File: config.mk
export PLATFORM = ihp-sg13g2
export DESIGN_NAME = fp_align_shifter
export DESIGN_NICKNAME = d
export VERILOG_FILES = /design/src/rtl/fp_align_shifter.sv
export SDC_FILE = /design/constraint.sdc
export NUM_CORES = 1
export LEC_CHECK = 0
export ABC_AREA = 1
export BUFFER_PORTS_ARGS = -buffer_cell sg13g2_buf_4
export CAP_MARGIN = 10
export CORE_MARGIN = 25
export CORE_UTILIZATION = 55
export DETAILED_ROUTE_END_ITERATION = 8
export PLACE_DENSITY = 0.79
export SYNTH_ARGS = -nofsm -noshare
export SYNTH_HDL_FRONTEND = slang
export SYNTH_SLANG_ARGS = --single-unit
File: constraint.sdc
create_clock -name clk -period 7.4 [get_ports clk]
set_input_delay 1.48 -clock clk [delete_from_list [all_inputs] [get_ports clk]]
set_output_delay 1.48 -clock clk [all_outputs]
set_load 0.03 [all_outputs]
File: src/rtl/fp_align_shifter.sv
// fp_align_shifter
//   Operand-alignment stage of the FP adder/subtractor. Orders two unpacked
//   operands by magnitude, shifts the smaller mantissa right by the exponent
//   difference, and derives the sticky bit by comparing the shift amount
//   against the trailing-zero count of the smaller mantissa. This avoids a
//   wide OR-reduce over the shifted-out bits.
//   Two registered stages with valid/ready on both sides. There is no skid
//   buffer, so in_ready is combinational from out_ready.
//
// Ports
//   clk, rst_n              clock (rising edge), asynchronous active-low reset
//   in_valid / in_ready     upstream handshake for one operand pair
//   exp_a_i, exp_b_i        biased exponents
//   mant_a_i, mant_b_i      W-bit mantissas (MSB = hidden bit, LSB = guard)
//   sign_a_i, sign_b_i      operand signs
//   out_valid / out_ready   downstream handshake for one aligned result
//   exp_o                   larger exponent
//   mant_large_o            larger-magnitude mantissa, unshifted
//   mant_small_o            smaller mantissa shifted right by the difference
//   sticky_o                OR of all bits shifted out of the small mantissa
//   sign_large_o/small_o    signs after ordering
//   swap_o                  1 when operand B had the larger magnitude

// Trailing-zero count of a W-bit mantissa (W = SizeMantissa + 2).
// An all-zero input reports SizeMantissa. The alignment stage ignores the
// count in that case, because a zero mantissa never produces a sticky bit.
module trailing_zero_counter #(
  parameter int SizeMantissa = 23
) (
  input  logic [SizeMantissa+1:0]              mant,
  output logic [$clog2(SizeMantissa+3)-1:0]    tz
);
  localparam int W   = SizeMantissa + 2;
  localparam int TzW = $clog2(SizeMantissa + 3);

  always_comb begin
    tz = TzW'(SizeMantissa);
    // Scan from the MSB down so that the lowest set bit wins.
    for (int i = W - 1; i >= 0; i--) begin
      if (mant[i]) tz = TzW'(i);
    end
  end
endmodule

module fp_align_shifter #(
  parameter int SizeMantissa = 23,
  parameter int SizeExponent = 8
) (
  input  logic                      clk,
  input  logic                      rst_n,
  input  logic                      in_valid,
  output logic                      in_ready,
  input  logic [SizeExponent-1:0]   exp_a_i,
  input  logic [SizeExponent-1:0]   exp_b_i,
  input  logic [SizeMantissa+1:0]   mant_a_i,
  input  logic [SizeMantissa+1:0]   mant_b_i,
  input  logic                      sign_a_i,
  input  logic                      sign_b_i,
  output logic                      out_valid,
  input  logic                      out_ready,
  output logic [SizeExponent-1:0]   exp_o,
  output logic [SizeMantissa+1:0]   mant_large_o,
  output logic [SizeMantissa+1:0]   mant_small_o,
  output logic                      sticky_o,
  output logic                      sign_large_o,
  output logic                      sign_small_o,
  output logic                      swap_o
);
  localparam int W   = SizeMantissa + 2;
  localparam int TzW = $clog2(SizeMantissa + 3);

  // Right shift that saturates to zero once the difference covers the whole
  // mantissa. The difference can reach 2**SizeExponent-1, far beyond W.
  function automatic logic [W-1:0] shift_sat(input logic [W-1:0]            m,
                                             input logic [SizeExponent-1:0] d);
    if (32'(d) >= W) return '0;
    return m >> d;
  endfunction

  // A nonzero bit is lost exactly when the shift amount exceeds the number
  // of trailing zeros. A saturated shift loses every bit.
  function automatic logic sticky_bit(input logic [W-1:0]            m,
                                      input logic [SizeExponent-1:0] d,
                                      input logic [TzW-1:0]          t);
    if (m == '0) return 1'b0;
    if (32'(d) >= W) return 1'b1;
    return 32'(d) > 32'(t);
  endfunction

  // Handshake. Each stage advances when it is empty or when its successor
  // advances.
  logic vld_p1, vld_p2;
  logic adv_p1, adv_p2;

  assign adv_p2   = !vld_p2 || out_ready;
  assign adv_p1   = !vld_p1 || adv_p2;
  assign in_ready = adv_p1;

  // ---- stage 0: magnitude ordering (combinational on inputs) ----
  logic                    swap_c;
  logic [SizeExponent-1:0] exp_large_c, exp_small_c, diff_c;
  logic [W-1:0]            mant_large_c, mant_small_c;
  logic                    sign_large_c, sign_small_c;
  logic [TzW-1:0]          tz_c;

  always_comb begin
    // Ties keep A as the larger operand.
    swap_c       = (exp_b_i > exp_a_i) || ((exp_b_i == exp_a_i) && (mant_b_i > mant_a_i));
    exp_large_c  = swap_c ? exp_b_i  : exp_a_i;
    exp_small_c  = swap_c ? exp_a_i  : exp_b_i;
    mant_large_c = swap_c ? mant_b_i : mant_a_i;
    mant_small_c = swap_c ? mant_a_i : mant_b_i;
    sign_large_c = swap_c ? sign_b_i : sign_a_i;
    sign_small_c = swap_c ? sign_a_i : sign_b_i;
    diff_c       = exp_large_c - exp_small_c;
  end

  trailing_zero_counter #(.SizeMantissa(SizeMantissa)) u_tzc (
    .mant (mant_small_c),
    .tz   (tz_c)
  );

  // ---- stage 1: ordered fields, exponent difference, trailing zeros ----
  logic [SizeExponent-1:0] exp_p1, diff_p1;
  logic [W-1:0]            mant_large_p1, mant_small_p1;
  logic                    sign_large_p1, sign_small_p1, swap_p1;
  logic [TzW-1:0]          tz_p1;

  always_ff @(posedge clk or negedge rst_n) begin
    if (!rst_n) begin
      vld_p1        <= 1'b0;
      exp_p1        <= '0;
      diff_p1       <= '0;
      mant_large_p1 <= '0;
      mant_small_p1 <= '0;
      sign_large_p1 <= 1'b0;
      sign_small_p1 <= 1'b0;
      swap_p1       <= 1'b0;
      tz_p1         <= '0;
    end else if (adv_p1) begin
      vld_p1 <= in_valid;
      if (in_valid) begin
        exp_p1        <= exp_large_c;
        diff_p1       <= diff_c;
        mant_large_p1 <= mant_large_c;
        mant_small_p1 <= mant_small_c;
        sign_large_p1 <= sign_large_c;
        sign_small_p1 <= sign_small_c;
        swap_p1       <= swap_c;
        tz_p1         <= tz_c;
      end
    end
  end

  // ---- stage 2: aligned small mantissa and sticky bit (outputs) ----
  logic [SizeExponent-1:0] exp_p2;
  logic [W-1:0]            mant_large_p2, mant_small_p2;
  logic                    sticky_p2, sign_large_p2, sign_small_p2, swap_p2;

  always_ff @(posedge clk or negedge rst_n) begin
    if (!rst_n) begin
      vld_p2        <= 1'b0;
      exp_p2        <= '0;
      mant_large_p2 <= '0;
      mant_small_p2 <= '0;
      sticky_p2     <= 1'b0;
      sign_large_p2 <= 1'b0;
      sign_small_p2 <= 1'b0;
      swap_p2       <= 1'b0;
    end else if (adv_p2) begin
      vld_p2 <= vld_p1;
      if (vld_p1) begin
        exp_p2        <= exp_p1;
        mant_large_p2 <= mant_large_p1;
        mant_small_p2 <= shift_sat(mant_small_p1, diff_p1);
        sticky_p2     <= sticky_bit(mant_small_p1, diff_p1, tz_p1);
        sign_large_p2 <= sign_large_p1;
        sign_small_p2 <= sign_small_p1;
        swap_p2       <= swap_p1;
      end
    end
  end

  assign out_valid    = vld_p2;
  assign exp_o        = exp_p2;
  assign mant_large_o = mant_large_p2;
  assign mant_small_o = mant_small_p2;
  assign sticky_o     = sticky_p2;
  assign sign_large_o = sign_large_p2;
  assign sign_small_o = sign_small_p2;
  assign swap_o       = swap_p2;
endmodule

# Word level (Yosys, flattened, before mapping)

Cells that the tools add are included.
Widths: inputs -> output; s select.

Memories: 0
Logic and storage cells: 79
Memory bits (read-only): 0
Output and inout bits: 64
Memory bits (writable): 0
Bits in latches: 0
Flip-flop bits (word level): 138
Input bits: 72

Bitwise logic cells: 0
Equal/unequal tests: 1
Mux-type cells: 46
Divide/modulo/power cells: 0
Add/sub/neg operators: 1
$mul: 0
Order comparisons: 4
Shifts and indexed selects: 1
Reductions and logical operators: 9

Operators with widths:

| kind               | number |
|---|---|
| $mux 25            | 4 |
| $mux 5             | 16 |
| $mux 4             | 9 |
| $gt 25x25->1       | 1 |
| $logic_not 25->1   | 1 |
| $shr 25x8->25      | 1 |
| $mux 8             | 2 |
| $mux 1             | 15 |
| $eq 8x8->1         | 1 |
| $ge 8x5->1 const B | 1 |
| $gt 8x5->1         | 1 |
| $gt 8x8->1         | 1 |
| $sub 8x8->8        | 1 |
| $reduce_and 2->1   | 2 |
| $logic_or 1x1->1   | 3 |
| $logic_not 1->1    | 2 |
| $logic_and 1x1->1  | 1 |

# Longest topological paths before layout

Gate-level depths: netlist of run 1.

Depth in word-level cells: 29
Gate-level depth with buffers: 48
Gate-level depth less buffers: 48

# Cells and area by module

From an unflattened synthesis of run 1, not the netlist that was laid out.

Cell total of the unflattened synthesis: 1171
Area total of the unflattened synthesis: 15327.4 um^2

By module, submodules not included:

| module                | times used | sequential area each (um^2) | area each (um^2) | cells an instance |
|---|---|---|---|---|
| fp_align_shifter      | 1          | 6760.5                      | 14630.7          | 1096 |
| trailing_zero_counter | 1          | 0.0                         | 696.7            | 75 |

# Worst setup path after synthesis of run 1

OpenSTA, ideal clock, no wires.

Path type: in2reg
Start point: input port mant_a_i[1]
End point: register diff_p1[7]
Setup slack: 3.759 ns
Stages: 36
Data required time: 7.272 ns
Library setup time: 0.128 ns
Buffers on the path: 2
Data arrival time: 3.513 ns
Cells stage by stage: inv_4 -> o21ai_1 -> nand2_2 -> nand2_2 -> nand2_2 -> nand2_2 -> nand2_2 -> nand2_2 -> nand2_2 -> nand2_2 -> nand2_2 -> nand2_2 -> nand2_2 -> nand2_2 -> nand2_2 -> nand2_2 -> nand2_2 -> nand2_2 -> nand2_2 -> nand2_2 -> buf_16 -> buf_16 -> o21ai_1 -> o21ai_1 -> nor2_2 -> a21oi_2 -> nand2_2 -> o21ai_1 -> nand2b_2 -> nand2_2 -> o21ai_1 -> nand2b_2 -> nand2_2 -> nand2_1 -> nand3_1 -> o21ai_1

Word-level cells in the longest chain between the ends: 5
Elaborated cells between the ends (all ways): 6
Classes of those cells: 1 x add/sub; 1 x order compare; 2 x mux; 2 x reduce/logical

RTL lines:

| element                          | RTL line | RTL |
|---|---|---|
| start: declaration               | 55       | `input logic [SizeMantissa+1:0] mant_a_i,` |
| $gt 25x25->1 (*)                 | 108      | `swap_c = (exp_b_i > exp_a_i) \|\| ((exp_b_i == exp_a_i) && (mant_b_i > mant_a_i));` |
| $logic_and 1x1->1 (*)            | 108      |  |
| $logic_or 1x1->1 (*)             | 108      |  |
| $mux 8, on equally long branches | 109, 110 |  |
| $sub 8x8->8 (*)                  | 115      | `diff_c = exp_large_c - exp_small_c;` |
| end signal: assignment           | 144      | `diff_p1 <= diff_c;` |
| end: declaration                 | 124      | `logic [SizeExponent-1:0] exp_p1, diff_p1;` |

Mark *: on every way between the ends. The rest lies on a longest branch, timed or not.
A chain may end at the register's enable or synchronous reset.

# Worst setup path in the final report of run 1

Start point: input port mant_a_i[1]
End point: register tz_p1[3]

Word-level cells in the longest chain between the ends: 29

RTL lines:

| element                | RTL line | RTL |
|---|---|---|
| $gt 25x25->1           | 108      |  |
| $logic_and 1x1->1      | 108      |  |
| $logic_or 1x1->1       | 108      |  |
| $mux 25 (*)            | 112      | `mant_small_c = swap_c ? mant_a_i : mant_b_i;` |
| $mux 4 (9 in a row)    | 40       | `if (mant[i]) tz = TzW'(i);` |
| $mux 5 (15 in a row)   | 40       |  |
| $mux 5 (*)             | 40       |  |
| end signal: assignment | 150      | `tz_p1 <= tz_c;` |
| end: declaration       | 127      | `logic [TzW-1:0] tz_p1;` |

Marks and branches as above.

==> impl_metrics.tcl, run 1 <==
set metrics [dict create \
    io_buffers 135 \
    maxCapViolations 0 \
    ir_drop_v 0.00419 \
    area_growth_pct 24.7 \
    worstMarginPinSlew_ns 0.400 \
    synth_compound_area_frac 0.213 \
    slowest_stage "buf_1" \
    grt-ovfl-total 0 \
    worstSkewPairLatency_ns 0.37 \
    tns_ns 0 \
    antenna_found_initial 0 \
    finalPower_w 0.00271 \
    rr_worst_depth 14 \
    final_cell_mix "o21ai_1 (200), nand2_1 (165), inv_1 (147)" \
    rows 43 \
    numClockSinks 138 \
    cp.arrival_ns 4.39 \
    wl_per_cell_um 24.3 \
    die_area_um2 46500 \
    ys_ff_latch 138 \
    ys_types 34 \
    first_pass_iters 4 \
    rsz0062_at_grt "no" \
    fin_nets 1426 \
    violations "max-fanout violations" \
    yosys.area_share.simple 0.225 \
    cts-root-buf "buf_8" \
    drv_fanout 1 \
    syn_inst 1126 \
    cts_tree "built" \
    grt_start_max_net_pins 17 \
    dieHeight_um 216 \
    cp-start-kind "primary input" \
    cp-end-kind "register" \
    hpwlAfterDp_mm 26.8 \
    final_layout_size_suffix_gt1_frac 0.171 \
    final_common_cell "o21ai_1" \
    grt_pass1_wl_mm 51.8 \
    max_freq_ghz 0.241 \
    worstPathMaxFanout 8 \
    p_leak_nw 629 \
    clk_pin_slew_ns 0.02 \
    post_cts.repair.setup_buffers 0 \
    initial_core_util 0.563 \
    synthesis.area_um2 15100 \
    criticalPathCategory "primary input to register" \
    clk_path_buf_depth 3 \
    setup-violations-final 0 \
    power.density_nw_per_um2 144 \
    critical-path-max-stage-delay_ns 0.18 \
    status "finished, violations left" \
    slew_viol_final 0 \
    vias 8193 \
    nWellTaps 0 \
    hold_viol 0 \
    synthMuxAreaShare 0.0181 \
    ios 136 \
    clock_skew_ns 0.00583 \
    wl_mm 33.1 \
    hp-class "register to register" \
    postCtsHoldBufs 0 \
    whs_path_depth 2 \
    critPathRequiredTime_ns 7.63 \
    ys_seq_area_frac 0.449 \
    grt_util_all_layers 0.0962 \
    avgSynthCellArea_um2 13.4 \
    ys_warn_count 1 \
    dieWidth_um 216 \
    fin_crit_ns 4.16 \
    core_area_um2 26800 \
    drc_errors 0 \
    diodes 0 \
    numCtsBuffers 49 \
    place_congestion 0.540 \
    finalCritPeriodShare 0.562 \
    synth-xor-area-share 0.00674 \
    htreeDepth 5 \
    ant_nets 0 \
    final_util 0.702 \
    cpMostUsedCell "nand2_2" \
    avgViaCountPerCell 6.02 \
    drt_iter0_drc 563 \
    slew_headroom 0.840 \
    ctsResizeCount 0 \
    grt_pass1_vias 8128 \
    synth_comb_area_leader "simple AND/OR/NAND/NOR gates" \
    synth_fp_nets 1198 \
]
## worst paths after layout
path	start	to	slack (ns)
worst min-delay path	mant_small_o[12]$_DFFE_PN0P_	mant_small_o[12]$_DFFE_PN0P_	0.29
worst max-delay path	mant_a_i[1]	tz_p1[3]$_DFFE_PN0P_	3.24
min in group asynchronous	rst_n	mant_large_p1[1]$_DFFE_PN0P_	1.31
worst max register to register	diff_p1[6]$_DFFE_PN0P_	mant_small_o[2]$_DFFE_PN0P_	5.40
max in group asynchronous	rst_n	mant_small_p1[4]$_DFFE_PN0P_	5.04
worst min register to register	mant_small_o[12]$_DFFE_PN0P_	mant_small_o[12]$_DFFE_PN0P_	0.29
## flip-flops by register name (all words and copies together) (netlist names), 5 cells and up
name and count:
mant_small_p1 25, mant_small_o 25, mant_large_o 25, tz_p1 5, exp_o 8, diff_p1 8, exp_p1 8, mant_large_p1 25
## synthesized netlist by cell type
cell type,count,share of area
inv_2,5,0.0024
nand3_1,21,0.013
nand4_1,4,0.0029
buf_4,4,0.0039
buf_2,1,0.00060
o21ai_1,200,0.12
nor2b_1,19,0.011
nand2b_2,2,0.0019
and2_1,9,0.0054
dfrbpq_1,138,0.45
a21o_1,4,0.0034
nand2_1,165,0.079
inv_4,1,0.00072
xnor2_1,5,0.0048
nor3_1,11,0.0066
a21oi_2,4,0.0039
nand2_2,32,0.023
buf_1,54,0.026
and4_2,1,0.0011
nor3_2,1,0.0011
inv_1,137,0.049
a22oi_1,21,0.015
mux2_1,15,0.018
nor4_1,10,0.0072
xor2_1,2,0.0019
buf_16,2,0.0060
a221oi_1,2,0.0019
nor4_2,1,0.0014
nor2b_2,1,0.00084
nor2_2,1,0.00072
a21oi_1,113,0.068
nand2b_1,9,0.0054
nor2_1,130,0.063
and3_1,1,0.00084
## routing by layer
layer / GRT usage / share of wire / vias up / wire (um)
Metal1: - / - / 4269 / -
Metal2: 0.247 / 0.52 / 3665 / 17300
Metal3: 0.148 / 0.43 / 252 / 14200
Metal4: 0.000477 / 0.047 / 7 / 1540
Metal5: 0 / 0.0025 / - / 84
## per-stage QoR
step	area (um2)	hold WS (ns)	instances	worst slack (ns)
floorplan	15100	0.268	1126	3.76
CTS	18800	0.291	1362	3.33
global placement	17200	0.280	1303	3.09
global route	18800	0.304	1362	3.01
finish	18800	0.287	1362	3.24
detailed placement	17200	0.283	1303	2.95
## area by class of cell
| type | instances | area [um2] |
|---|---|---|
| Inverter | 143 | 793 |
| Multi-Input combinational cell | 784 | 6970 |
| Fill cell | 1315 | 7970 |
| Clock inverter | 10 | 54.4 |
| Sequential cell | 138 | 6760 |
| Timing Repair Buffer | 238 | 2710 |
| Clock buffer | 49 | 1500 |
## critical path: cells and delay by family
kind / cells / cell delay [ns]
buffers and inverters: 10 / 1.30
AO/OA/AOI/OAI: 3 / 0.32
AND/OR/NAND/NOR: 23 / 1.32
## power breakdown
group / total, W / internal, W / switching [W]
combinational: 0.000566 / 0.000216 / 0.000350
clock: 0.000916 / 0.000644 / 0.000272
sequential: 0.00122 / 0.00117 / 0.0000509
## logic make-up (layout without fill, tap and decap cells)
| logic type | count (synthesis) | in the layout |
|---|---|---|
| simple gates | 418 | 418 |
| flops | 138 | 138 |
| buf+inv | 204 | 440 |
| mux | 15 | 15 |
| compound gates | 344 | 344 |
| xor+xnor | 7 | 7 |
(Power assumes the default switching activity.)
==> inputs of run 2 (changes only) <==
==> constraint.sdc (replaced) <==
create_clock -name clk -period 4.2 [get_ports clk]
set_input_delay 0.84 -clock clk [delete_from_list [all_inputs] [get_ports clk]]
set_output_delay 0.84 -clock clk [all_outputs]
set_load 0.03 [all_outputs]
==> run 2 against run 1 <==
Effect of this change:
- sequential power is 77% higher
- clock skew is 0.0023 ns higher
- sequential cell count stayed put
- cell area is 0.23% higher
- largest cell class unchanged
- non-clock buffer count is 6 higher
- die area stayed put
- critical path depth is 12 higher
- the run still ends with max-fanout violations unresolved
==> impl_metrics.tcl, run 2 (synthesized netlist as in run 1, its figures left out) <==
set metrics [dict create \
    worstMarginPinSlew_ns 0.340 \
    r2r_start "diff_p1[6]$_DFFE_PN0P_" \
    dieWidth_um 216 \
    ant_nets 0 \
    violations "max-fanout violations" \
    drt_iter0_drc 561 \
    first_pass_iters 7 \
    htreeDepth 5 \
    multi_input_area_um2 6970 \
    dp.cells 1309 \
    cpMostUsedCell "nand2_2" \
    dieHeight_um 216 \
    avgViaCountPerCell 6.09 \
    grt_pass1_vias 8182 \
    post_cts.repair.setup_buffers 0 \
    initial_core_util 0.563 \
    final_layout_size_suffix_gt1_frac 0.170 \
    drc_errors 0 \
    slowest_stage "buf_1" \
    ctsResizeCount 0 \
    grt-ovfl-total 0 \
    worstSkewPairLatency_ns 0.37 \
    hpwlAfterDp_mm 27.6 \
    setup_ws_ns 0.825 \
    ios 136 \
    postCtsHoldBufs 0 \
    clk_path_buf_depth 3 \
    final_util 0.704 \
    clk_pin_slew_ns 0.02 \
    rows 43 \
    n_fill_cell 1315 \
    cp-end-kind "register" \
    ir_drop_v 0.00464 \
    cts_tree "built" \
    power.density_nw_per_um2 254 \
    fin_crit_ns 3.38 \
    wl_mm 34.2 \
    slew_headroom 0.864 \
    die_area_um2 46500 \
    core_area_um2 26800 \
    final_cell_mix "o21ai_1 (200), nand2_1 (165), inv_1 (147)" \
    cp-startpoint "mant_a_i[1]" \
    vias 8325 \
    grt_util_all_layers 0.0993 \
    nWellTaps 0 \
    numCtsBuffers 49 \
    layoutNonFillerInstCount 1368 \
    slew_viol_final 0 \
    rrSetupSlack_ns 2.55 \
    finalPower_w 0.00478 \
    rr_worst_depth 12 \
    max_freq_ghz 0.296 \
    drv_fanout 1 \
    numClockSinks 138 \
    whs_path_depth 2 \
    cp.arrival_ns 3.63 \
    p_leak_nw 629 \
    layout.area.seq_um2 6760 \
    hold_viol 0 \
    setup-violations-final 0 \
    grt_pass1_wl_mm 53.2 \
    final_common_cell "o21ai_1" \
    clock_skew_ns 0.00811 \
    criticalPathCategory "primary input to register" \
    finalCritPeriodShare 0.804 \
    fin_nets 1432 \
    worstPathMaxFanout 8 \
    place_congestion 0.531 \
    antenna_found_initial 0 \
    maxCapViolations 0 \
    status "finished, violations left" \
    r2r-end "mant_small_o[3]$_DFFE_PN0P_" \
    rsz0062_at_grt "no" \
    io_buffers 135 \
    pre_cts_ws_ns 0.559 \
    cp-start-kind "primary input" \
    hp-class "register to register" \
    wl_per_cell_um 25.0 \
    diodes 0 \
    critical-path-max-stage-delay_ns 0.18 \
    area_growth_pct 24.9 \
    cts-root-buf "buf_8" \
    crit_end "tz_p1[0]$_DFFE_PN0P_" \
    grt_start_max_net_pins 17 \
    critPathRequiredTime_ns 4.45 \
    tns_ns 0 \
]
## run 2: cell type report
| cell class | instances | area share |
|---|---|---|
| Multi-Input combinational cell | 784 | 0.370 |
| Sequential cell | 138 | 0.359 |
| Timing Repair Buffer | 244 | 0.146 |
| Clock buffer | 49 | 0.0799 |
| Inverter | 143 | 0.0421 |
| Clock inverter | 10 | 0.00289 |
## run 2: through the flow
step                      instance area (um2)  hold WS (ns)
after floorplan                         15100         0.268
after global placement                  17300         0.281
after detailed placement                17300         0.282
after CTS                               18800         0.290
after global routing                    18800         0.304
final                                   18800         0.285
## run 2: worst min path at each step
stage	slack [ns]	from	to
3_5_place_dp	0.28	mant_small_o[1]$_DFFE_PN0P_	mant_small_o[1]$_DFFE_PN0P_
3_3_place_gp	0.28	mant_small_o[9]$_DFFE_PN0P_	mant_small_o[9]$_DFFE_PN0P_
6_report	0.29	mant_small_o[1]$_DFFE_PN0P_	mant_small_o[1]$_DFFE_PN0P_
2_1_floorplan	0.27	diff_p1[7]$_DFFE_PN0P_	diff_p1[7]$_DFFE_PN0P_
5_1_grt	0.30	mant_large_o[2]$_DFFE_PN0P_	mant_large_o[2]$_DFFE_PN0P_
4_1_cts	0.29	mant_small_o[1]$_DFFE_PN0P_	mant_small_o[1]$_DFFE_PN0P_
## run 2: routing by layer
metal   GRT usage  routed length, um
Metal4    0.00296               2050
Metal2      0.255              17500
Metal3      0.151              14600
Metal5          0                  7
## run 2: where the power goes
group	switching, W	internal (W)
Clock	0.000474	0.00113
Sequential	0.0000905	0.00207
Combinational	0.000624	0.000383
Total	0.00119	0.00359
## run 2: critical path: cells and delay by family
kind                   cells  cell delay [ns]
and+or+nand+nor           42             2.03
buffers and inverters      4             0.43
AOI/OAI and AO/OA          2             0.30
